[config.mk]
export PLATFORM = ihp-sg13g2
export DESIGN_NAME = uart_rx_param
export DESIGN_NICKNAME = d
export VERILOG_FILES = /design/src/rtl/uart_pkg.sv /design/src/rtl/uart_rx_sampler.sv /design/src/rtl/uart_rx_param.sv
export SDC_FILE = /design/constraint.sdc
export NUM_CORES = 1
export LEC_CHECK = 0
export BUFFER_PORTS_ARGS = -buffer_cell sg13g2_buf_2
export CAP_MARGIN = 10
export CORE_MARGIN = 20
export CORE_UTILIZATION = 25
export DETAILED_ROUTE_END_ITERATION = 10
export GPL_TIMING_DRIVEN = 0
export PLACE_DENSITY = 0.45
export REMOVE_ABC_BUFFERS = 1
export SETUP_SLACK_MARGIN = 0.1
export SYNTH_ARGS = -nofsm -noshare
export SYNTH_HDL_FRONTEND = slang
export SYNTH_SLANG_ARGS = --single-unit
[constraint.sdc]
create_clock -name clk -period 1.35 [get_ports clk]
set_clock_uncertainty 0.1 [all_clocks]
set_input_delay 0.2025 -clock clk [delete_from_list [all_inputs] [get_ports clk]]
set_output_delay 0.2025 -clock clk [all_outputs]
set_load 0.05 [all_outputs]
[src/rtl/uart_pkg.sv]
// Shared types and frame-geometry helpers for the parametrised UART receiver.
package uart_pkg;

    typedef enum logic [1:0] {
        PAR_NONE = 2'd0,
        PAR_ODD  = 2'd1,
        PAR_EVEN = 2'd2
    } parity_e;

    typedef enum logic [2:0] {
        StIdle,
        StStart,
        StData,
        StParity,
        StStop,
        StRecover
    } rx_state_e;

    function automatic int unsigned half_bit(input int unsigned clks_per_bit);
        return clks_per_bit / 2;
    endfunction

    function automatic int unsigned frame_len(input int unsigned data_bits,
                                              input int unsigned parity,
                                              input int unsigned stop_bits);
        return 1 + data_bits + ((parity != 0) ? 1 : 0) + stop_bits;
    endfunction

endpackage

[src/rtl/uart_rx_sampler.sv]
// Input synchroniser for the rx pin plus a 3-deep history used for majority-vote sampling.
module uart_rx_sampler #(
    parameter int unsigned SYNC_STAGES = 2
) (
    input  logic clk_i,
    input  logic rst_ni,
    input  logic rx_i,
    output logic rs_o,
    output logic vote_o
);

    logic [SYNC_STAGES-1:0] sync_q;
    logic [2:0]             hist_q;

    // Both chains reset to the idle-high line level so reset never looks like a start bit.
    always_ff @(posedge clk_i) begin
        if (!rst_ni) begin
            sync_q <= '1;
            hist_q <= '1;
        end else begin
            sync_q <= {sync_q[SYNC_STAGES-2:0], rx_i};
            hist_q <= {hist_q[1:0], rs_o};
        end
    end

    assign rs_o   = sync_q[SYNC_STAGES-1];
    assign vote_o = (hist_q[0] & hist_q[1]) | (hist_q[0] & hist_q[2]) | (hist_q[1] & hist_q[2]);

endmodule

[src/rtl/uart_rx_param.sv]
// Parametrised UART receiver: frame FSM, data shifter and parity/framing/break reporting.
module uart_rx_param
    import uart_pkg::*;
#(
    parameter int unsigned CLKS_PER_BIT = 8,
    parameter int unsigned DATA_BITS    = 8,
    parameter int unsigned PARITY       = 0,
    parameter int unsigned STOP_BITS    = 1,
    parameter int unsigned SYNC_STAGES  = 2
) (
    input  logic                 clk,
    input  logic                 reset,
    input  logic                 rx,
    output logic [DATA_BITS-1:0] data,
    output logic                 data_valid,
    output logic                 parity_err,
    output logic                 frame_err,
    output logic                 break_det
);

    localparam int unsigned CntW = $clog2(CLKS_PER_BIT);
    localparam int unsigned BitW = $clog2(DATA_BITS + 1);
    localparam logic [CntW-1:0] HalfLoad = CntW'(half_bit(CLKS_PER_BIT) - 1);
    localparam logic [CntW-1:0] BitLoad  = CntW'(CLKS_PER_BIT - 1);
    localparam parity_e ParMode   = parity_e'(PARITY[1:0]);
    localparam bit      HasParity = (ParMode != PAR_NONE);
    localparam bit      OddParity = (ParMode == PAR_ODD);

    logic rs, vote;

    uart_rx_sampler #(
        .SYNC_STAGES(SYNC_STAGES)
    ) u_sampler (
        .clk_i (clk),
        .rst_ni(reset),
        .rx_i  (rx),
        .rs_o  (rs),
        .vote_o(vote)
    );

    rx_state_e            state_q, state_d;
    logic [CntW-1:0]      cnt_q, cnt_d;
    logic [BitW-1:0]      bits_q, bits_d;
    logic [DATA_BITS-1:0] shift_q, shift_d, data_q, data_d;
    logic                 par_q, par_d, zero_q, zero_d, ferr_q, ferr_d;
    logic                 valid_q, valid_d, perr_q, perr_d, fe_q, fe_d, brk_q, brk_d;
    logic                 tick, stop_ferr, stop_zero;

    always_ff @(posedge clk) begin
        if (!reset) begin
            state_q <= StIdle;
            cnt_q   <= '0;
            bits_q  <= '0;
            shift_q <= '0;
            data_q  <= '0;
            par_q   <= 1'b0;
            zero_q  <= 1'b0;
            ferr_q  <= 1'b0;
            valid_q <= 1'b0;
            perr_q  <= 1'b0;
            fe_q    <= 1'b0;
            brk_q   <= 1'b0;
        end else begin
            state_q <= state_d;
            cnt_q   <= cnt_d;
            bits_q  <= bits_d;
            shift_q <= shift_d;
            data_q  <= data_d;
            par_q   <= par_d;
            zero_q  <= zero_d;
            ferr_q  <= ferr_d;
            valid_q <= valid_d;
            perr_q  <= perr_d;
            fe_q    <= fe_d;
            brk_q   <= brk_d;
        end
    end

    assign tick      = (cnt_q == '0);
    assign stop_ferr = ferr_q | ~vote;
    // Break only looks at the first stop bit; later stop bits only feed frame_err.
    assign stop_zero = (bits_q == BitW'(STOP_BITS)) ? (zero_q & ~vote) : zero_q;

    always_comb begin
        state_d = state_q;
        cnt_d   = cnt_q;
        bits_d  = bits_q;
        shift_d = shift_q;
        data_d  = data_q;
        par_d   = par_q;
        zero_d  = zero_q;
        ferr_d  = ferr_q;
        valid_d = 1'b0;
        perr_d  = 1'b0;
        fe_d    = 1'b0;
        brk_d   = 1'b0;

        if (state_q inside {StStart, StData, StParity, StStop}) begin
            cnt_d = tick ? BitLoad : cnt_q - 1'b1;
        end

        unique case (state_q)
            StIdle: begin
                if (!rs) begin
                    state_d = StStart;
                    cnt_d   = HalfLoad;
                    bits_d  = BitW'(DATA_BITS);
                    par_d   = 1'b0;
                    zero_d  = 1'b1;
                    ferr_d  = 1'b0;
                end
            end
            StStart: begin
                if (tick) state_d = vote ? StIdle : StData;
            end
            StData: begin
                if (tick) begin
                    shift_d = {vote, shift_q[DATA_BITS-1:1]};
                    par_d   = par_q ^ vote;
                    zero_d  = zero_q & ~vote;
                    bits_d  = bits_q - 1'b1;
                    if (bits_q == BitW'(1)) begin
                        state_d = HasParity ? StParity : StStop;
                        bits_d  = BitW'(STOP_BITS);
                    end
                end
            end
            StParity: begin
                if (tick) begin
                    par_d   = par_q ^ vote;
                    zero_d  = zero_q & ~vote;
                    state_d = StStop;
                end
            end
            StStop: begin
                if (tick) begin
                    ferr_d = stop_ferr;
                    zero_d = stop_zero;
                    bits_d = bits_q - 1'b1;
                    if (bits_q == BitW'(1)) begin
                        data_d  = shift_q;
                        valid_d = 1'b1;
                        perr_d  = HasParity && (par_q != OddParity);
                        fe_d    = stop_ferr;
                        brk_d   = stop_ferr & stop_zero;
                        state_d = stop_ferr ? StRecover : StIdle;
                    end
                end
            end
            StRecover: begin
                // A line held low must return high before a new start bit is accepted.
                if (rs) state_d = StIdle;
            end
            default: state_d = StIdle;
        endcase
    end

    assign data       = data_q;
    assign data_valid = valid_q;
    assign parity_err = perr_q;
    assign frame_err  = fe_q;
    assign break_det  = brk_q;

endmodule

[ihp-sg13g2_excerpts/config.mk]
# Some lines of ihp-sg13g2/config.mk
# The design's config.mk overrides what is set with ?=.
export DONT_USE_CELLS += \
sg13g2_lgcp_1 \
sg13g2_sighold \
sg13g2_slgcp_1 \
sg13g2_dfrbp_2
export IO_PLACER_V ?= Metal2
export IO_PLACER_H ?= Metal3
export MIN_ROUTING_LAYER    ?= Metal2
export MAX_ROUTING_LAYER    ?= Metal5
[ihp-sg13g2_excerpts/tech.lef]
# Some lines of ihp-sg13g2/lef/sg13g2_tech.lef
LAYER Metal2
  TYPE ROUTING ;
  DIRECTION VERTICAL ;
  PITCH 0.48 ;
  WIDTH 0.20 ;
END Metal2
LAYER Metal3
  TYPE ROUTING ;
  DIRECTION HORIZONTAL ;
  PITCH 0.42 ;
  WIDTH 0.20 ;
END Metal3
LAYER Metal4
  TYPE ROUTING ;
  DIRECTION VERTICAL ;
  PITCH 0.48 ;
  WIDTH 0.20 ;
END Metal4
LAYER Metal5
  TYPE ROUTING ;
  DIRECTION HORIZONTAL ;
  PITCH 0.42 ;
  WIDTH 0.20 ;
END Metal5
# Some lines of ihp-sg13g2/lef/sg13g2_stdcell.lef
SITE CoreSite
  CLASS CORE ;
  SIZE 0.48 BY 3.78 ;
END CoreSite
[ihp-sg13g2_excerpts/setRC.tcl]
# Some lines of ihp-sg13g2/setRC.tcl
# Resistance in kohm and capacitance in pF, per um of wire. Final timing uses extracted values instead.
set_layer_rc -layer Metal2 -resistance 2.53519E-03 -capacitance 1.69121E-04
set_layer_rc -layer Metal3 -resistance 1.54329E-03 -capacitance 1.82832E-04
set_layer_rc -layer Metal4 -resistance 6.31424E-04 -capacitance 1.66454E-04
set_layer_rc -layer Metal5 -resistance 6.84051E-04 -capacitance 8.57431E-05
set_wire_rc -signal -resistance 2.07259E-03 -capacitance 1.73072E-04
set_wire_rc -clock -resistance 2.48603E-03 -capacitance 1.44812E-04
[ihp-sg13g2_excerpts/cells.lib]
/* An excerpt, not the whole library; the values are those that the flow read. It holds, for a
   selection of cell families, the type with the most total area after synthesis of run 1. Some
   cells of the worst setup path after synthesis of run 1 are included. Some of that path's arcs
   have their delay table, in full. Everything else is left out. */
/* ihp-sg13g2/lib/sg13g2_stdcell_typ_1p20V_25C.lib */
library (sg13g2_stdcell_typ_1p20V_25C) {
  delay_model : table_lookup;
  capacitive_load_unit (1,pf);
  leakage_power_unit : "1pW";
  time_unit : "1ns";
  voltage_unit : "1V";
  input_threshold_pct_fall : 50;
  input_threshold_pct_rise : 50;
  nom_temperature : 25;
  nom_voltage : 1.2;
  output_threshold_pct_fall : 50;
  output_threshold_pct_rise : 50;
  slew_lower_threshold_pct_fall : 20;
  slew_lower_threshold_pct_rise : 20;
  slew_upper_threshold_pct_fall : 80;
  slew_upper_threshold_pct_rise : 80;
  operating_conditions (sg13g2_stdcell_typ_1p20V_25C) {
    process : 1;
    temperature : 25;
    voltage : 1.2;
  }
  lu_table_template (TIMING_DELAY_7x7ds1) {
    variable_1 : input_net_transition;
    variable_2 : total_output_net_capacitance;
  }
  cell (sg13g2_a21oi_1) {
    area : 9.072;
    cell_leakage_power : 114.477;
    pin (Y) {
      direction : "output";
      function : "!((A1*A2)+B1)";
    }
    pin (A1) {
      direction : "input";
      capacitance : 0.00301392;
    }
    pin (A2) {
      direction : "input";
      capacitance : 0.00304949;
    }
    pin (B1) {
      direction : "input";
      capacitance : 0.00287829;
    }
  }
  cell (sg13g2_and3_1) {
    area : 12.7008;
    pin (X) {
      direction : "output";
      function : "(A*B*C)";
      timing () {
        related_pin : "A";
        timing_sense : positive_unate;
        timing_type : combinational;
        cell_rise (TIMING_DELAY_7x7ds1) {
          index_1 ("0.0186, 0.0966, 0.174, 0.3294, 0.6408, 1.263, 2.5074");
          index_2 ("0.001, 0.0234, 0.039, 0.0648, 0.108, 0.18, 0.3");
          values ( \
            "0.0899004, 0.165508, 0.209471, 0.281288, 0.400776, 0.599982, 0.93139", \
            "0.1217, 0.197818, 0.242069, 0.313883, 0.43344, 0.632438, 0.963896", \
            "0.144849, 0.222502, 0.266775, 0.338806, 0.458543, 0.657591, 0.989024", \
            "0.178454, 0.258423, 0.302779, 0.374426, 0.494357, 0.693771, 1.02473", \
            "0.226037, 0.313478, 0.357944, 0.429448, 0.548757, 0.747438, 1.07902", \
            "0.290366, 0.391842, 0.437284, 0.509197, 0.628273, 0.826591, 1.15729", \
            "0.379862, 0.503933, 0.553789, 0.627627, 0.746553, 0.945485, 1.27672" \
          );
        }
      }
    }
    pin (A) {
      direction : "input";
      capacitance : 0.00253572;
    }
    pin (B) {
      direction : "input";
      capacitance : 0.00251441;
    }
    pin (C) {
      direction : "input";
      capacitance : 0.00252248;
    }
  }
  cell (sg13g2_dfrbpq_1) {
    area : 48.9888;
    cell_leakage_power : 510.516;
    pin (Q) {
      direction : "output";
      function : "IQ";
    }
    pin (CLK) {
      direction : "input";
      capacitance : 0.00276968;
    }
    pin (D) {
      direction : "input";
      capacitance : 0.00141962;
    }
    pin (RESET_B) {
      direction : "input";
      capacitance : 0.00508666;
    }
    ff (IQ,IQN) {
      clear : "RESET_B'";
      clocked_on : "CLK";
      next_state : "D";
    }
  }
  cell (sg13g2_mux2_1) {
    area : 18.144;
    cell_leakage_power : 246.339;
    pin (X) {
      direction : "output";
      function : "(!S*A0)+(S*A1)";
    }
    pin (A0) {
      direction : "input";
      capacitance : 0.00278055;
    }
    pin (A1) {
      direction : "input";
      capacitance : 0.00288461;
    }
    pin (S) {
      direction : "input";
      capacitance : 0.00505031;
    }
  }
  cell (sg13g2_o21ai_1) {
    area : 9.072;
    pin (Y) {
      direction : "output";
      function : "!((A1+A2)*B1)";
      timing () {
        related_pin : "A2";
        timing_sense : negative_unate;
        timing_type : combinational;
        cell_fall (TIMING_DELAY_7x7ds1) {
          index_1 ("0.0186, 0.0966, 0.174, 0.3294, 0.6408, 1.263, 2.5074");
          index_2 ("0.001, 0.0234, 0.039, 0.0648, 0.108, 0.18, 0.3");
          values ( \
            "0.0393224, 0.133673, 0.19786, 0.304057, 0.481726, 0.777599, 1.27088", \
            "0.0625656, 0.168741, 0.233757, 0.340186, 0.518086, 0.81456, 1.30742", \
            "0.0752713, 0.197652, 0.26575, 0.373535, 0.551716, 0.848064, 1.34173", \
            "0.0903018, 0.244209, 0.320506, 0.435625, 0.617644, 0.914489, 1.40805", \
            "0.105905, 0.314431, 0.408094, 0.540585, 0.739224, 1.04678, 1.54334", \
            "0.119384, 0.412472, 0.536391, 0.703169, 0.938571, 1.28172, 1.80436", \
            "0.127418, 0.532428, 0.707497, 0.935265, 1.23622, 1.65535, 2.25106" \
          );
        }
      }
    }
    pin (A1) {
      direction : "input";
      capacitance : 0.00337155;
    }
    pin (A2) {
      direction : "input";
      capacitance : 0.0033406;
    }
    pin (B1) {
      direction : "input";
      capacitance : 0.00320963;
    }
  }
}
Word-level counts from Yosys, hierarchy flattened
Cells that the tools add are included.

word-level totals
  register bits = 36
  input bits = 3
  output and inout port bits = 12
  logic and storage cells = 82

cells by class
  $add $sub $neg = 2
  equality and inequality tests = 15
  muxes and demuxes = 29
  bitwise logic cells = 9
  reductions and logical operators = 15

operators by type and width
  kind                 number
  $mux 3               13
  $pmux 3 s6           1
  $mux 4               4
  $ne 2x2->1 const B   7
  $pmux 4 s3           1
  $reduce_and 4->1     3
  $reduce_and 3->1     3
  $reduce_and 8->1     1
  $mux 1               7
  $eq 3x2->1 const B   2
  $eq 3x3->1 const B   2
  $logic_not 3->1      2
  $reduce_bool 3->1    2
  $and 1x1->1          5
  $eq 4x1->1 const B   1
  $ne 2x1->1 const B   2
  $reduce_bool 4->1    1
  $sub 4x1->4 const B  1
  $eq 3x1->1 const B   1
  $or 1x1->1           3
  $pmux 1 s3           1
  $sub 3x1->3 const B  1
  $mux 2               1
  $pmux 1 s2           1
  other kinds (4)      4

Depth between registers and ports, before layout
Gate-level depths: netlist of run 1.

  depth after elaboration = 9
  depth in mapped cells = 7
  mapped depth without buffers = 4

Hierarchy
A second synthesis of run 1 with hierarchy kept.

unflattened totals
  cell total of the unflattened synthesis = 208
  area total of the unflattened synthesis = 3445.5 um^2

by module, submodules not included
  module           instances  cells each  area each (um^2)  sequential area each (um^2)
  uart_rx_param    1          194         3118.9            1518.7
  uart_rx_sampler  1          14          326.6             244.9

Least setup slack after synthesis of run 1
No wires, ideal clock.

  kind = register to register
  start point = reg cnt_q[0]
  end point = reg state_q[0]
  library setup time = 0.139 ns
  arrival = 0.870 ns
  required time = 1.111 ns
  path slack = 0.241 ns
  cell stages (with the launch flop) = 8
  path buffers = 3
  clock period less this slack = 1.109 ns
  path through = dfrbpq_1 -> buf_8 -> nor3_2 -> buf_8 -> and3_1 -> buf_8 -> o21ai_1 -> a221oi_1

between the ends
  cells in the longest elaborated chain, start to end = 3
  elaborated cells on any way between the ends = 6
  those cells by class = 4 x eq/ne; 2 x reduce/logical

RTL lines
  element                                RTL line             source
  from (decl)                            uart_rx_param.sv:42  logic [CntW-1:0] cnt_q, cnt_d;
  from (signal assigned)                 uart_rx_param.sv:65  cnt_q <= cnt_d;
  $logic_not 3->1 (*)                    uart_rx_param.sv:79  assign tick = (cnt_q == '0);
  $ne 2x2->1 (no source line)            --
  $reduce_and 8->1 (no source line) (*)  --
  to (signal assigned)                   uart_rx_param.sv:51  state_q <= StIdle;
  to (signal assigned)                   uart_rx_param.sv:64  state_q <= state_d;
  to (decl)                              uart_rx_param.sv:41  rx_state_e state_q, state_d;

Every way passes the cells marked *; elsewhere a longest branch is shown, timed or not.
A chain may end at the register's enable or synchronous reset.

Final worst setup path of run 1
  start point = reg state_q[1]
  end point = reg bits_q[3]

between the ends
  cells in the longest elaborated chain, start to end = 3
  elaborated cells on any way between the ends = 9
  those cells by class = 5 x eq/ne; 1 x mux; 3 x reduce/logical

RTL lines
  element                                                                  RTL line              source
  $eq 3x3->1, or another cell as far along                                 uart_rx_param.sv:102  unique case (state_q)
  $ne 2x2->1 (no source line) / $reduce_bool 3->1 (equally long branches)  --
  $reduce_and 4->1 (no source line)                                        --
  to (signal assigned)                                                     uart_rx_param.sv:66   bits_q <= bits_d;
  to (decl)                                                                uart_rx_param.sv:43   logic [BitW-1:0] bits_q, bits_d;

Several ways; a longest one is shown, not always the timed one.

The excerpt's cells in the synthesized netlist of run 1
instances and area
  cell              number  area of all instances (um^2)
  dfrbpq_1          36      1763.6
  a21oi_1           27      244.9
  mux2_1            10      181.4
  o21ai_1           19      172.4
  and3_1            4       50.8
  other types (31)  114     1197.4
  total             210     3610.6

Cell delays on the worst setup path before layout of run 1
No wires, ideal clock.

start of the path
  kind = register to register
  launch clock arrival = 0.0000 ns

arcs
  cell      timing arc  transitions   input slew (ns)  fanout  load (pF)  arc delay (ns)
  dfrbpq_1  CLK to Q    rise to fall  0.0000           1       0.0084     0.1635
  buf_8     A to X      fall to fall  0.0358           8       0.0289     0.0811
  nor3_2    A to Y      fall to rise  0.0269           2       0.0118     0.1209
  buf_8     A to X      rise to rise  0.1151           10      0.0326     0.1122
  and3_1    A to X      rise to rise  0.0338           1       0.0087     0.1222
  buf_8     A to X      rise to rise  0.0553           9       0.0284     0.0845
  o21ai_1   A2 to Y     rise to fall  0.0292           1       0.0030     0.0509
  a221oi_1  A2 to Y     fall to rise  0.0505           1       0.0014     0.1346

end of the path
  arrival = 0.8697 ns
  required time = 1.1106 ns
  path slack = 0.2408 ns

==> flow_summary.json, run 1 <==
{
  "drv_slew": 0,
  "first_iter_violations": 44,
  "critPathSlowestCell": "dfrbpq_2",
  "rr_endpoint": "bits_q[3]$_SDFFE_PN0P_",
  "drv_fanout": 0,
  "final_cell_mix": "tiehi (36), dfrbpq_1 (30), a21oi_1 (27)",
  "start_kind": "register",
  "track_usage": 0.03577,
  "area_growth_pct": 21.11,
  "yosysWarnings": 1,
  "max-vdd-ir-drop_mv": 5.938,
  "max_cap_violations": 0,
  "setup_viol": 0,
  "powerDensity_nw_per_um2": 628.7,
  "num_rows": 31,
  "grt_max_degree": 9,
  "portBuffers": 13,
  "drc": 0,
  "start_util": 0.2568,
  "r2r_cells": 7,
  "min_path_type": "input port to register",
  "synth_area_sq_um": 3611,
  "cp-end-kind": "register",
  "fmaxAchievable_ghz": 0.8209,
  "wl_per_cell_microns": 21.81,
  "worstPathCellList": "buf_8, buf_16, buf_1, nor3_1, a21oi_2, or3_1, a221oi_1",
  "clk_latency_ps": 230,
  "max_slew_margin": 0.9208,
  "hold_viol_final": 0,
  "drtAntennaViolNets": 0,
  "setup-tns-final_ps": 0,
  "clk_pin_slew_ps": 50,
  "ios": 15,
  "crit_buf_inv": 3,
  "drt-total-wl_microns": 6369,
  "crit_type": "register to register",
  "grt_setup_unrepaired": "true",
  "outcome": "finished, final reports clean",
  "whs_path_depth": 2,
  "cts_buffers": 9,
  "dp_hpwl_microns": 4490,
  "yosysSeqAreaShare": 0.4885,
  "slowest_delay_ps": 190,
  "seq_area_sq_um": 1774,
  "hp-start": "rx",
  "num_vias": 1618,
  "dpl_cell_area_sq_um": 3877,
  "r2r_slack_ps": 130,
  "grt_pass1_wl_microns": 10350,
  "reg2reg_from": "state_q[1]$_SDFFE_PN0P_",
  "fp.dieW_microns": 160.2,
  "fin_crit_sh": 0.9024,
  "synthDistinctLibCells": 36,
  "crit_fanout": 8,
  "core_area_sq_um": 14060,
  "die_y_microns": 160.2,
  "antenna_found_initial": 0,
  "multiInputGateArea_sq_um": 1571,
  "cts_tree": "built",
  "first_pass_iters": 4,
  "routed_via_density": 5.541,
  "critPathArrivalTime_ps": 1210,
  "n_tap_cell": 0,
  "design_area_sq_um": 4373,
  "grt_pass1_vias": 1695,
  "p_leak_nw": 620.9,
  "cp.required_ps": 1340,
  "fill_cells": 964,
  "drive_gt1_frac": 0.1986,
  "fin_nets": 293,
  "synth_flop_cell": "dfrbpq_1",
  "layout_commonest_cell": "tiehi",
  "h-tree-depth": 3,
  "holdBufCountCts": 0,
  "cpLargestDelayFamily": "simple AND/OR/NAND/NOR gates",
  "n_antenna_cell": 0,
  "worst_slew_pin_slew_ps": 198.7,
  "whs_endpoint": "u_sampler.sync_q[0]$_SDFF_PN1_",
  "syn_area_per_cell_sq_um": 17.19,
  "place.gp.congestion": 0.4659,
  "dieArea_sq_um": 25660,
  "min_period_ps": 1218,
  "synth_cells": 210,
  "crit_start": "state_q[1]$_SDFFE_PN0P_",
  "clk_path_buf_depth": 2,
  "synth-seq-cells": 36,
  "cts_sinks": 36,
  "overflow": 0,
  "root_buffer": "buf_4"
}
-- metal layers --
metal,share of wire,wire length [microns],GRT usage,up-vias
Metal1,-,-,-,894
Metal2,0.53,3379,0.08629,712
Metal3,0.46,2951,0.05982,12
Metal4,0.0060,38,0,0
Metal5,0,0,0,-
-- stage by stage --
stage,instances,setup slack (ps),util,hold slack [ps],total power [mW]
final,292,131.8,0.3110,31.63,2.749
after global routing,292,91.19,0.3110,14.26,2.884
after CTS,282,102.9,0.2956,17.76,2.680
after detailed placement,261,-211.5,0.2757,159.0,2.099
after global placement,241,-372.6,0.2654,157.9,2.067
after floorplan,228,7.272,-,151.7,1.944
-- sequential cells by signal, indices dropped and copies added (netlist names) --
signal / flops
bits_q: 4
data: 8
frame_err: 1
break_det: 1
ferr_q: 1
shift_q: 8
zero_q: 1
data_valid: 1
u_sampler.sync_q: 2
state_q: 3
u_sampler.hist_q: 3
cnt_q: 3
-- cell usage after synthesis (2+ instances only) --
library cell / instances / area [sq um]
buf_8: 6 / 141.5
nor2_2: 2 / 21.77
buf_4: 3 / 43.55
a22oi_1: 2 / 21.70
nand4_1: 3 / 32.66
xnor2_1: 2 / 29.03
nor2b_1: 4 / 36.29
and2_1: 13 / 117.9
nand2_1: 5 / 36.29
buf_1: 4 / 29.03
nor3_2: 2 / 32.66
a21oi_1: 27 / 244.9
a21o_1: 2 / 25.40
nor2b_2: 2 / 25.40
o21ai_1: 19 / 172.4
a221oi_1: 5 / 72.58
and3_1: 4 / 50.80
dfrbpq_1: 36 / 1764
nand2b_1: 8 / 72.58
mux2_1: 10 / 181.4
buf_2: 4 / 36.29
nor4_1: 2 / 21.77
nor3_1: 7 / 63.50
nor2_1: 10 / 72.58
inv_1: 6 / 32.66
nand3_1: 12 / 108.9
-- area by class of cell --
cell class / instances / area share
tie cells: 37 / 0.06141
flip-flops and latches: 36 / 0.4058
clock inverters: 4 / 0.004979
clock buffers: 9 / 0.02988
multi-input cells: 149 / 0.3593
repair buffers: 51 / 0.1311
inverters: 6 / 0.007469
-- worst max path at each step --
stage	endpoint	slack, ps	cells after the start
5_1_grt	shift_q[3]$_SDFFE_PN0P_	90	8
4_1_cts	state_q[2]$_SDFFE_PN0P_	100	6
2_1_floorplan	shift_q[0]$_SDFFE_PN0P_	7	4
3_3_place_gp	data[7]$_SDFFE_PN0P_	-370	4
6_report	bits_q[3]$_SDFFE_PN0P_	130	7
3_5_place_dp	shift_q[5]$_SDFFE_PN0P_	-210	7
-- report_power, final --
part           internal, mW  switching (mW)
combinational         0.304           0.352
clock                 0.253           0.261
sequential             1.53          0.0486
-- cells by family (layout without fill, tap and decap cells) --
logic type	count (synthesis)	after routing	synth area share
buffers and inverters	23	70	0.07839
AND/OR/NAND/NOR	79	79	0.2085
flip-flops	36	36	0.4885
XOR/XNOR	3	3	0.01206
multiplexers	11	11	0.05578
AO/OA/AOI/OAI	56	56	0.1527
other	2	37	0.004020
-- timing repair --
item                       in CTS  in global routing
setup endpoints to repair      28                 26
resized for setup              24                 22
setup buffers                   8                 10
pin swaps                       5                  5
No activity file was read; power rests on OpenSTA's default activity.
==> inputs of run 2 (changes only) <==
--- a/config.mk
+++ b/config.mk
@@ -5,13 +5,14 @@
 export SDC_FILE = /design/constraint.sdc
 export NUM_CORES = 1
 export LEC_CHECK = 0
+export ABC_CLOCK_PERIOD_IN_PS = 1350
 export BUFFER_PORTS_ARGS = -buffer_cell sg13g2_buf_2
 export CAP_MARGIN = 10
 export CORE_MARGIN = 20
-export CORE_UTILIZATION = 25
+export CORE_UTILIZATION = 59
 export DETAILED_ROUTE_END_ITERATION = 10
 export GPL_TIMING_DRIVEN = 0
-export PLACE_DENSITY = 0.45
+export PLACE_DENSITY = 0.86
 export REMOVE_ABC_BUFFERS = 1
 export SETUP_SLACK_MARGIN = 0.1
 export SYNTH_ARGS = -nofsm -noshare
==> constraint.sdc (replaced) <==
create_clock -name clk -period 1.35 [get_ports clk]
set_clock_uncertainty 0.1 [all_clocks]
set_input_delay 0.2025 -clock clk [delete_from_list [all_inputs] [get_ports clk]]
set_output_delay 0.2025 -clock clk [all_outputs]
set_load 0.1 [all_outputs]
==> flow_summary.json, run 2 (synthesis gave the netlist of run 1 again) <==
{
  "fp.dieW_microns": 118.2,
  "max_cap_violations": 0,
  "hp-start": "rx",
  "clk_path_buf_depth": 2,
  "layout_commonest_cell": "tiehi",
  "first_iter_violations": 133,
  "worst_slew_pin_slew_ps": 220.0,
  "antenna_found_initial": 0,
  "fin_util": 0.7697,
  "cts_buffers": 9,
  "fin_ws_ps": 105.9,
  "dp_cells": 261,
  "setup_viol": 0,
  "die_y_microns": 118.2,
  "grt_pass1_vias": 1580,
  "grt_max_degree": 9,
  "dieArea_sq_um": 13980,
  "cpLargestDelayFamily": "compound AO/OA/AOI/OAI gates",
  "final_cell_mix": "tiehi (36), dfrbpq_1 (31), a21oi_1 (27)",
  "start_kind": "register",
  "n_antenna_cell": 0,
  "cts_tree": "built",
  "num_vias": 1664,
  "swShare": 0.2377,
  "dp_hpwl_microns": 4382,
  "p_leak_nw": 112.0,
  "p_clk_frac": 0.181,
  "overflow": 0,
  "first_pass_iters": 4,
  "clk_pin_slew_ps": 40,
  "whs_endpoint": "u_sampler.sync_q[0]$_SDFF_PN1_",
  "max-vdd-ir-drop_mv": 8.955,
  "drv_fanout": 0,
  "powerDensity_nw_per_um2": 641.0,
  "drtAntennaViolNets": 0,
  "wl_per_cell_microns": 21.73,
  "r2r_cells": 6,
  "cp.required_ps": 1310,
  "h-tree-depth": 3,
  "drive_gt1_frac": 0.1979,
  "worstPathCellList": "buf_8, buf_8, nor2b_1, a221oi_1, nand4_1, a221oi_1",
  "whs_path_depth": 2,
  "start_util": 0.6465,
  "portBuffers": 13,
  "crit_buf_inv": 2,
  "fin_crit_sh": 0.9215,
  "n_tap_cell": 0,
  "crit_type": "register to register",
  "dp_slack_ps": -163.7,
  "fmaxAchievable_ghz": 0.8038,
  "place.gp.congestion": 0.4730,
  "grt_pass1_wl_microns": 9619,
  "power_mw": 2.755,
  "drv_slew": 0,
  "stdcell_count": 288,
  "critPathArrivalTime_ps": 1210,
  "routed_via_density": 5.778,
  "r2r_slack_ps": 110,
  "cts_sinks": 36,
  "p_int_mw": 2.100,
  "ios": 15,
  "critPathSlowestCell": "a221oi_1",
  "track_usage": 0.06245,
  "area_growth_pct": 19.05,
  "min_path_type": "input port to register",
  "min_period_ps": 1244,
  "p_seq_frac": 0.577,
  "hold_viol_final": 0,
  "outcome": "finished, final reports clean",
  "power_frac_comb": 0.242,
  "fin_nets": 289,
  "clk_latency_ps": 220,
  "reg2reg_from": "state_q[0]$_SDFFE_PN0P_",
  "crit_fanout": 8,
  "slowest_delay_ps": 220,
  "drt-total-wl_microns": 6258,
  "drc": 0,
  "rr_endpoint": "state_q[2]$_SDFFE_PN0P_",
  "num_rows": 19,
  "core_area_sq_um": 5585,
  "cp-end-kind": "register",
  "root_buffer": "buf_4",
  "max_slew_margin": 0.9123,
  "grt_setup_unrepaired": "false",
  "switchingPower_mw": 0.6549
}
-- run 2: metal layers --
metal | vias to the layer above | routed length, microns | GRT usage
Metal4 | 0 | 382 | 0
Metal5 | - | 0 | 0
Metal2 | 717 | 3351 | 0.1647
Metal1 | 881 | - | -
Metal3 | 66 | 2525 | 0.09412
-- run 2: worst max-delay path by stage --
stage,start,to,slack (ps),cells past startpoint
final,state_q[0]$_SDFFE_PN0P_,state_q[2]$_SDFFE_PN0P_,110,6
after global placement,cnt_q[0]$_SDFF_PN0_,data[5]$_SDFFE_PN0P_,-270,4
after floorplan,cnt_q[0]$_SDFF_PN0_,shift_q[0]$_SDFFE_PN0P_,7,4
after global routing,state_q[0]$_SDFFE_PN0P_,state_q[2]$_SDFFE_PN0P_,40,6
after detailed placement,state_q[0]$_SDFFE_PN0P_,zero_q$_SDFFE_PN0P_,-160,7
after CTS,state_q[2]$_SDFFE_PN0P_,bits_q[3]$_SDFFE_PN0P_,110,6
-- run 2: power groups by stage --
stage	clock network, mW	registers, mW	logic, mW
after global placement	0	1.63	0.410
after floorplan	0	1.61	0.338
after detailed placement	0	1.59	0.498
after CTS	0.512	1.58	0.548
after global routing	0.561	1.60	0.722
final	0.499	1.59	0.666
-- run 2: final cells by class --
class	instances	area, sq um
clock buffers	9	130.6
clock inverters	4	21.77
fillers	217	1286
inverters	6	32.66
multi-input cells	149	1568
flip-flops and latches	36	1773
tie cells	37	268.5
repair buffers	47	504.4
-- run 2: timing repair --
| item | CTS | global route |
|---|---|---|
| gates resized for setup | 20 | 21 |
| setup buffers | 7 | 7 |
| setup endpoints to repair | 26 | 26 |
| pin swaps | 4 | 9 |
| hold buffers | 0 | 0 |
-- run 2: through the flow --
stage / setup TNS, ps / hold WS (ps) / area [sq um]
final: 0 / 39.80 / 4298
after global routing: 0 / 25.27 / 4298
after CTS: 0 / 27.75 / 4139
after detailed placement: -2718 / 171.2 / 3877
after global placement: -4676 / 164.1 / 3732
after floorplan: 0 / 151.7 / 3614
==> inputs of run 3 (changes only) <==
--- a/config.mk
+++ b/config.mk
@@ -9,10 +9,10 @@
 export BUFFER_PORTS_ARGS = -buffer_cell sg13g2_buf_2
 export CAP_MARGIN = 10
 export CORE_MARGIN = 20
-export CORE_UTILIZATION = 59
+export CORE_UTILIZATION = 50
 export DETAILED_ROUTE_END_ITERATION = 10
 export GPL_TIMING_DRIVEN = 0
-export PLACE_DENSITY = 0.86
+export PLACE_DENSITY = 0.75
 export REMOVE_ABC_BUFFERS = 1
 export SETUP_SLACK_MARGIN = 0.1
 export SYNTH_ARGS = -nofsm -noshare
==> flow_summary.json, run 3 (synthesis gave the netlist of run 1 again) <==
{
  "outcome": "finished, final reports clean",
  "overflow": 0,
  "critPathSlowestCell": "dfrbpq_2",
  "fin_ws_ps": 101.7,
  "p_leak_nw": 169.6,
  "drt-total-wl_microns": 6623,
  "fin_nets": 293,
  "min_path_type": "input port to register",
  "r2r_cells": 8,
  "n_tap_cell": 0,
  "ios": 15,
  "crit_start": "state_q[0]$_SDFFE_PN0P_",
  "dieArea_sq_um": 15620,
  "clk_latency_ps": 220,
  "hold_viol_final": 0,
  "worstPathCellList": "buf_8, buf_1, inv_1, nand3_1, buf_1, buf_1, mux2_1, and2_1",
  "h-tree-depth": 3,
  "fin_crit_sh": 0.9247,
  "swShare": 0.2407,
  "num_rows": 21,
  "root_buffer": "buf_4",
  "core_area_sq_um": 6706,
  "cts_sinks": 36,
  "drive_gt1_frac": 0.2021,
  "rr_endpoint": "shift_q[3]$_SDFFE_PN0P_",
  "p_int_mw": 2.144,
  "cpLargestDelayFamily": "buffers and inverters",
  "reg2reg_from": "state_q[0]$_SDFFE_PN0P_",
  "drv_slew": 0,
  "grt_pass1_wl_microns": 9835,
  "crit_path_frequent_cell": "buf_1",
  "track_usage": 0.05503,
  "fin_util": 0.6545,
  "r2r_slack_ps": 100,
  "cp.required_ps": 1350,
  "setup_viol": 0,
  "fmaxAchievable_ghz": 0.8011,
  "final_cell_mix": "tiehi (36), dfrbpq_1 (31), a21oi_1 (27)",
  "antenna_found_initial": 0,
  "start_util": 0.5384,
  "critPathArrivalTime_ps": 1250,
  "num_vias": 1721,
  "drv_fanout": 0,
  "first_pass_iters": 4,
  "wl_per_cell_microns": 22.68,
  "portBuffers": 13,
  "first_iter_violations": 111,
  "dp_hpwl_microns": 4306,
  "clk_pin_slew_ps": 40,
  "path_depth": 8,
  "p_seq_frac": 0.563,
  "max-vdd-ir-drop_mv": 4.541,
  "max_cap_violations": 0,
  "drc": 0,
  "grt_max_degree": 9,
  "cp-end-kind": "register",
  "start_kind": "register",
  "cts_tree": "built",
  "crit_type": "register to register",
  "place.gp.congestion": 0.4696,
  "fill_cells": 349,
  "layout_commonest_cell": "tiehi",
  "switchingPower_mw": 0.6795,
  "area_growth_pct": 21.56,
  "p_clk_frac": 0.181,
  "drtAntennaViolNets": 0,
  "routed_via_density": 5.894,
  "grt_setup_unrepaired": "true",
  "crit_buf_inv": 5,
  "worst_slew_pin_slew_ps": 223.4,
  "powerDensity_nw_per_um2": 643.3,
  "die_y_microns": 125.0,
  "grt_pass1_vias": 1649,
  "slowest_delay_ps": 200,
  "min_period_ps": 1248,
  "crit_fanout": 5,
  "holdBufCountCts": 0,
  "seq_area_sq_um": 1773,
  "max_slew_margin": 0.9109,
  "crit_path_end": "shift_q[3]$_SDFFE_PN0P_",
  "power_frac_comb": 0.256,
  "cts_buffers": 9,
  "multiInputGateArea_sq_um": 1566,
  "n_antenna_cell": 0,
  "fp.dieW_microns": 125.0,
  "clk_path_buf_depth": 2,
  "dp_slack_ps": -167.7
}
run 3: layout make-up:
cell class | instances | area share
clock buffers | 9 | 0.02976
clock inverters | 4 | 0.004961
inverters | 6 | 0.007441
multi-input cells | 149 | 0.3568
flip-flops and latches | 36 | 0.4039
tie cells | 37 | 0.06118
repair buffers | 51 | 0.1360
run 3: worst min path at each step:
stage	start	end	cells after the start
6_report	rx	u_sampler.sync_q[0]$_SDFF_PN1_	2
3_3_place_gp	u_sampler.sync_q[0]$_SDFF_PN1_	u_sampler.sync_q[1]$_SDFF_PN1_	1
4_1_cts	rx	u_sampler.sync_q[0]$_SDFF_PN1_	2
3_5_place_dp	u_sampler.sync_q[0]$_SDFF_PN1_	u_sampler.sync_q[1]$_SDFF_PN1_	1
5_1_grt	rx	u_sampler.sync_q[0]$_SDFF_PN1_	2
2_1_floorplan	u_sampler.sync_q[0]$_SDFF_PN1_	u_sampler.sync_q[1]$_SDFF_PN1_	1
run 3: routing by layer:
| layer | routed length [microns] | GRT usage |
|---|---|---|
| Metal5 | 0 | 0 |
| Metal4 | 263 | 0 |
| Metal3 | 2662 | 0.08324 |
| Metal2 | 3697 | 0.1446 |
run 3: through the flow:
stage               cell area, sq um  cells  hold slack [ps]  total power [mW]  setup TNS [ps]
global placement                3732    241            164.7             2.046           -4472
floorplan                       3614    228            151.7             1.947               0
global route                    4389    292            31.60             2.930               0
CTS                             4139    281            37.27             2.649               0
detailed placement              3885    262            168.2             2.089           -2304
finish                          4389    292            41.72             2.824               0
run 3: repair_timing:
action / in CTS / in global routing
setup buffers: 6 / 11
resized for setup: 19 / 25
endpoints found under the setup margin: 25 / 22
pin swaps: 4 / 7
run 3: power groups by stage:
stage | combinational (mW) | clock [mW] | sequential (mW)
floorplan | 0.338 | 0 | 1.61
global placement | 0.415 | 0 | 1.63
detailed placement | 0.494 | 0 | 1.59
CTS | 0.548 | 0.520 | 1.58
global route | 0.779 | 0.554 | 1.60
finish | 0.722 | 0.511 | 1.59
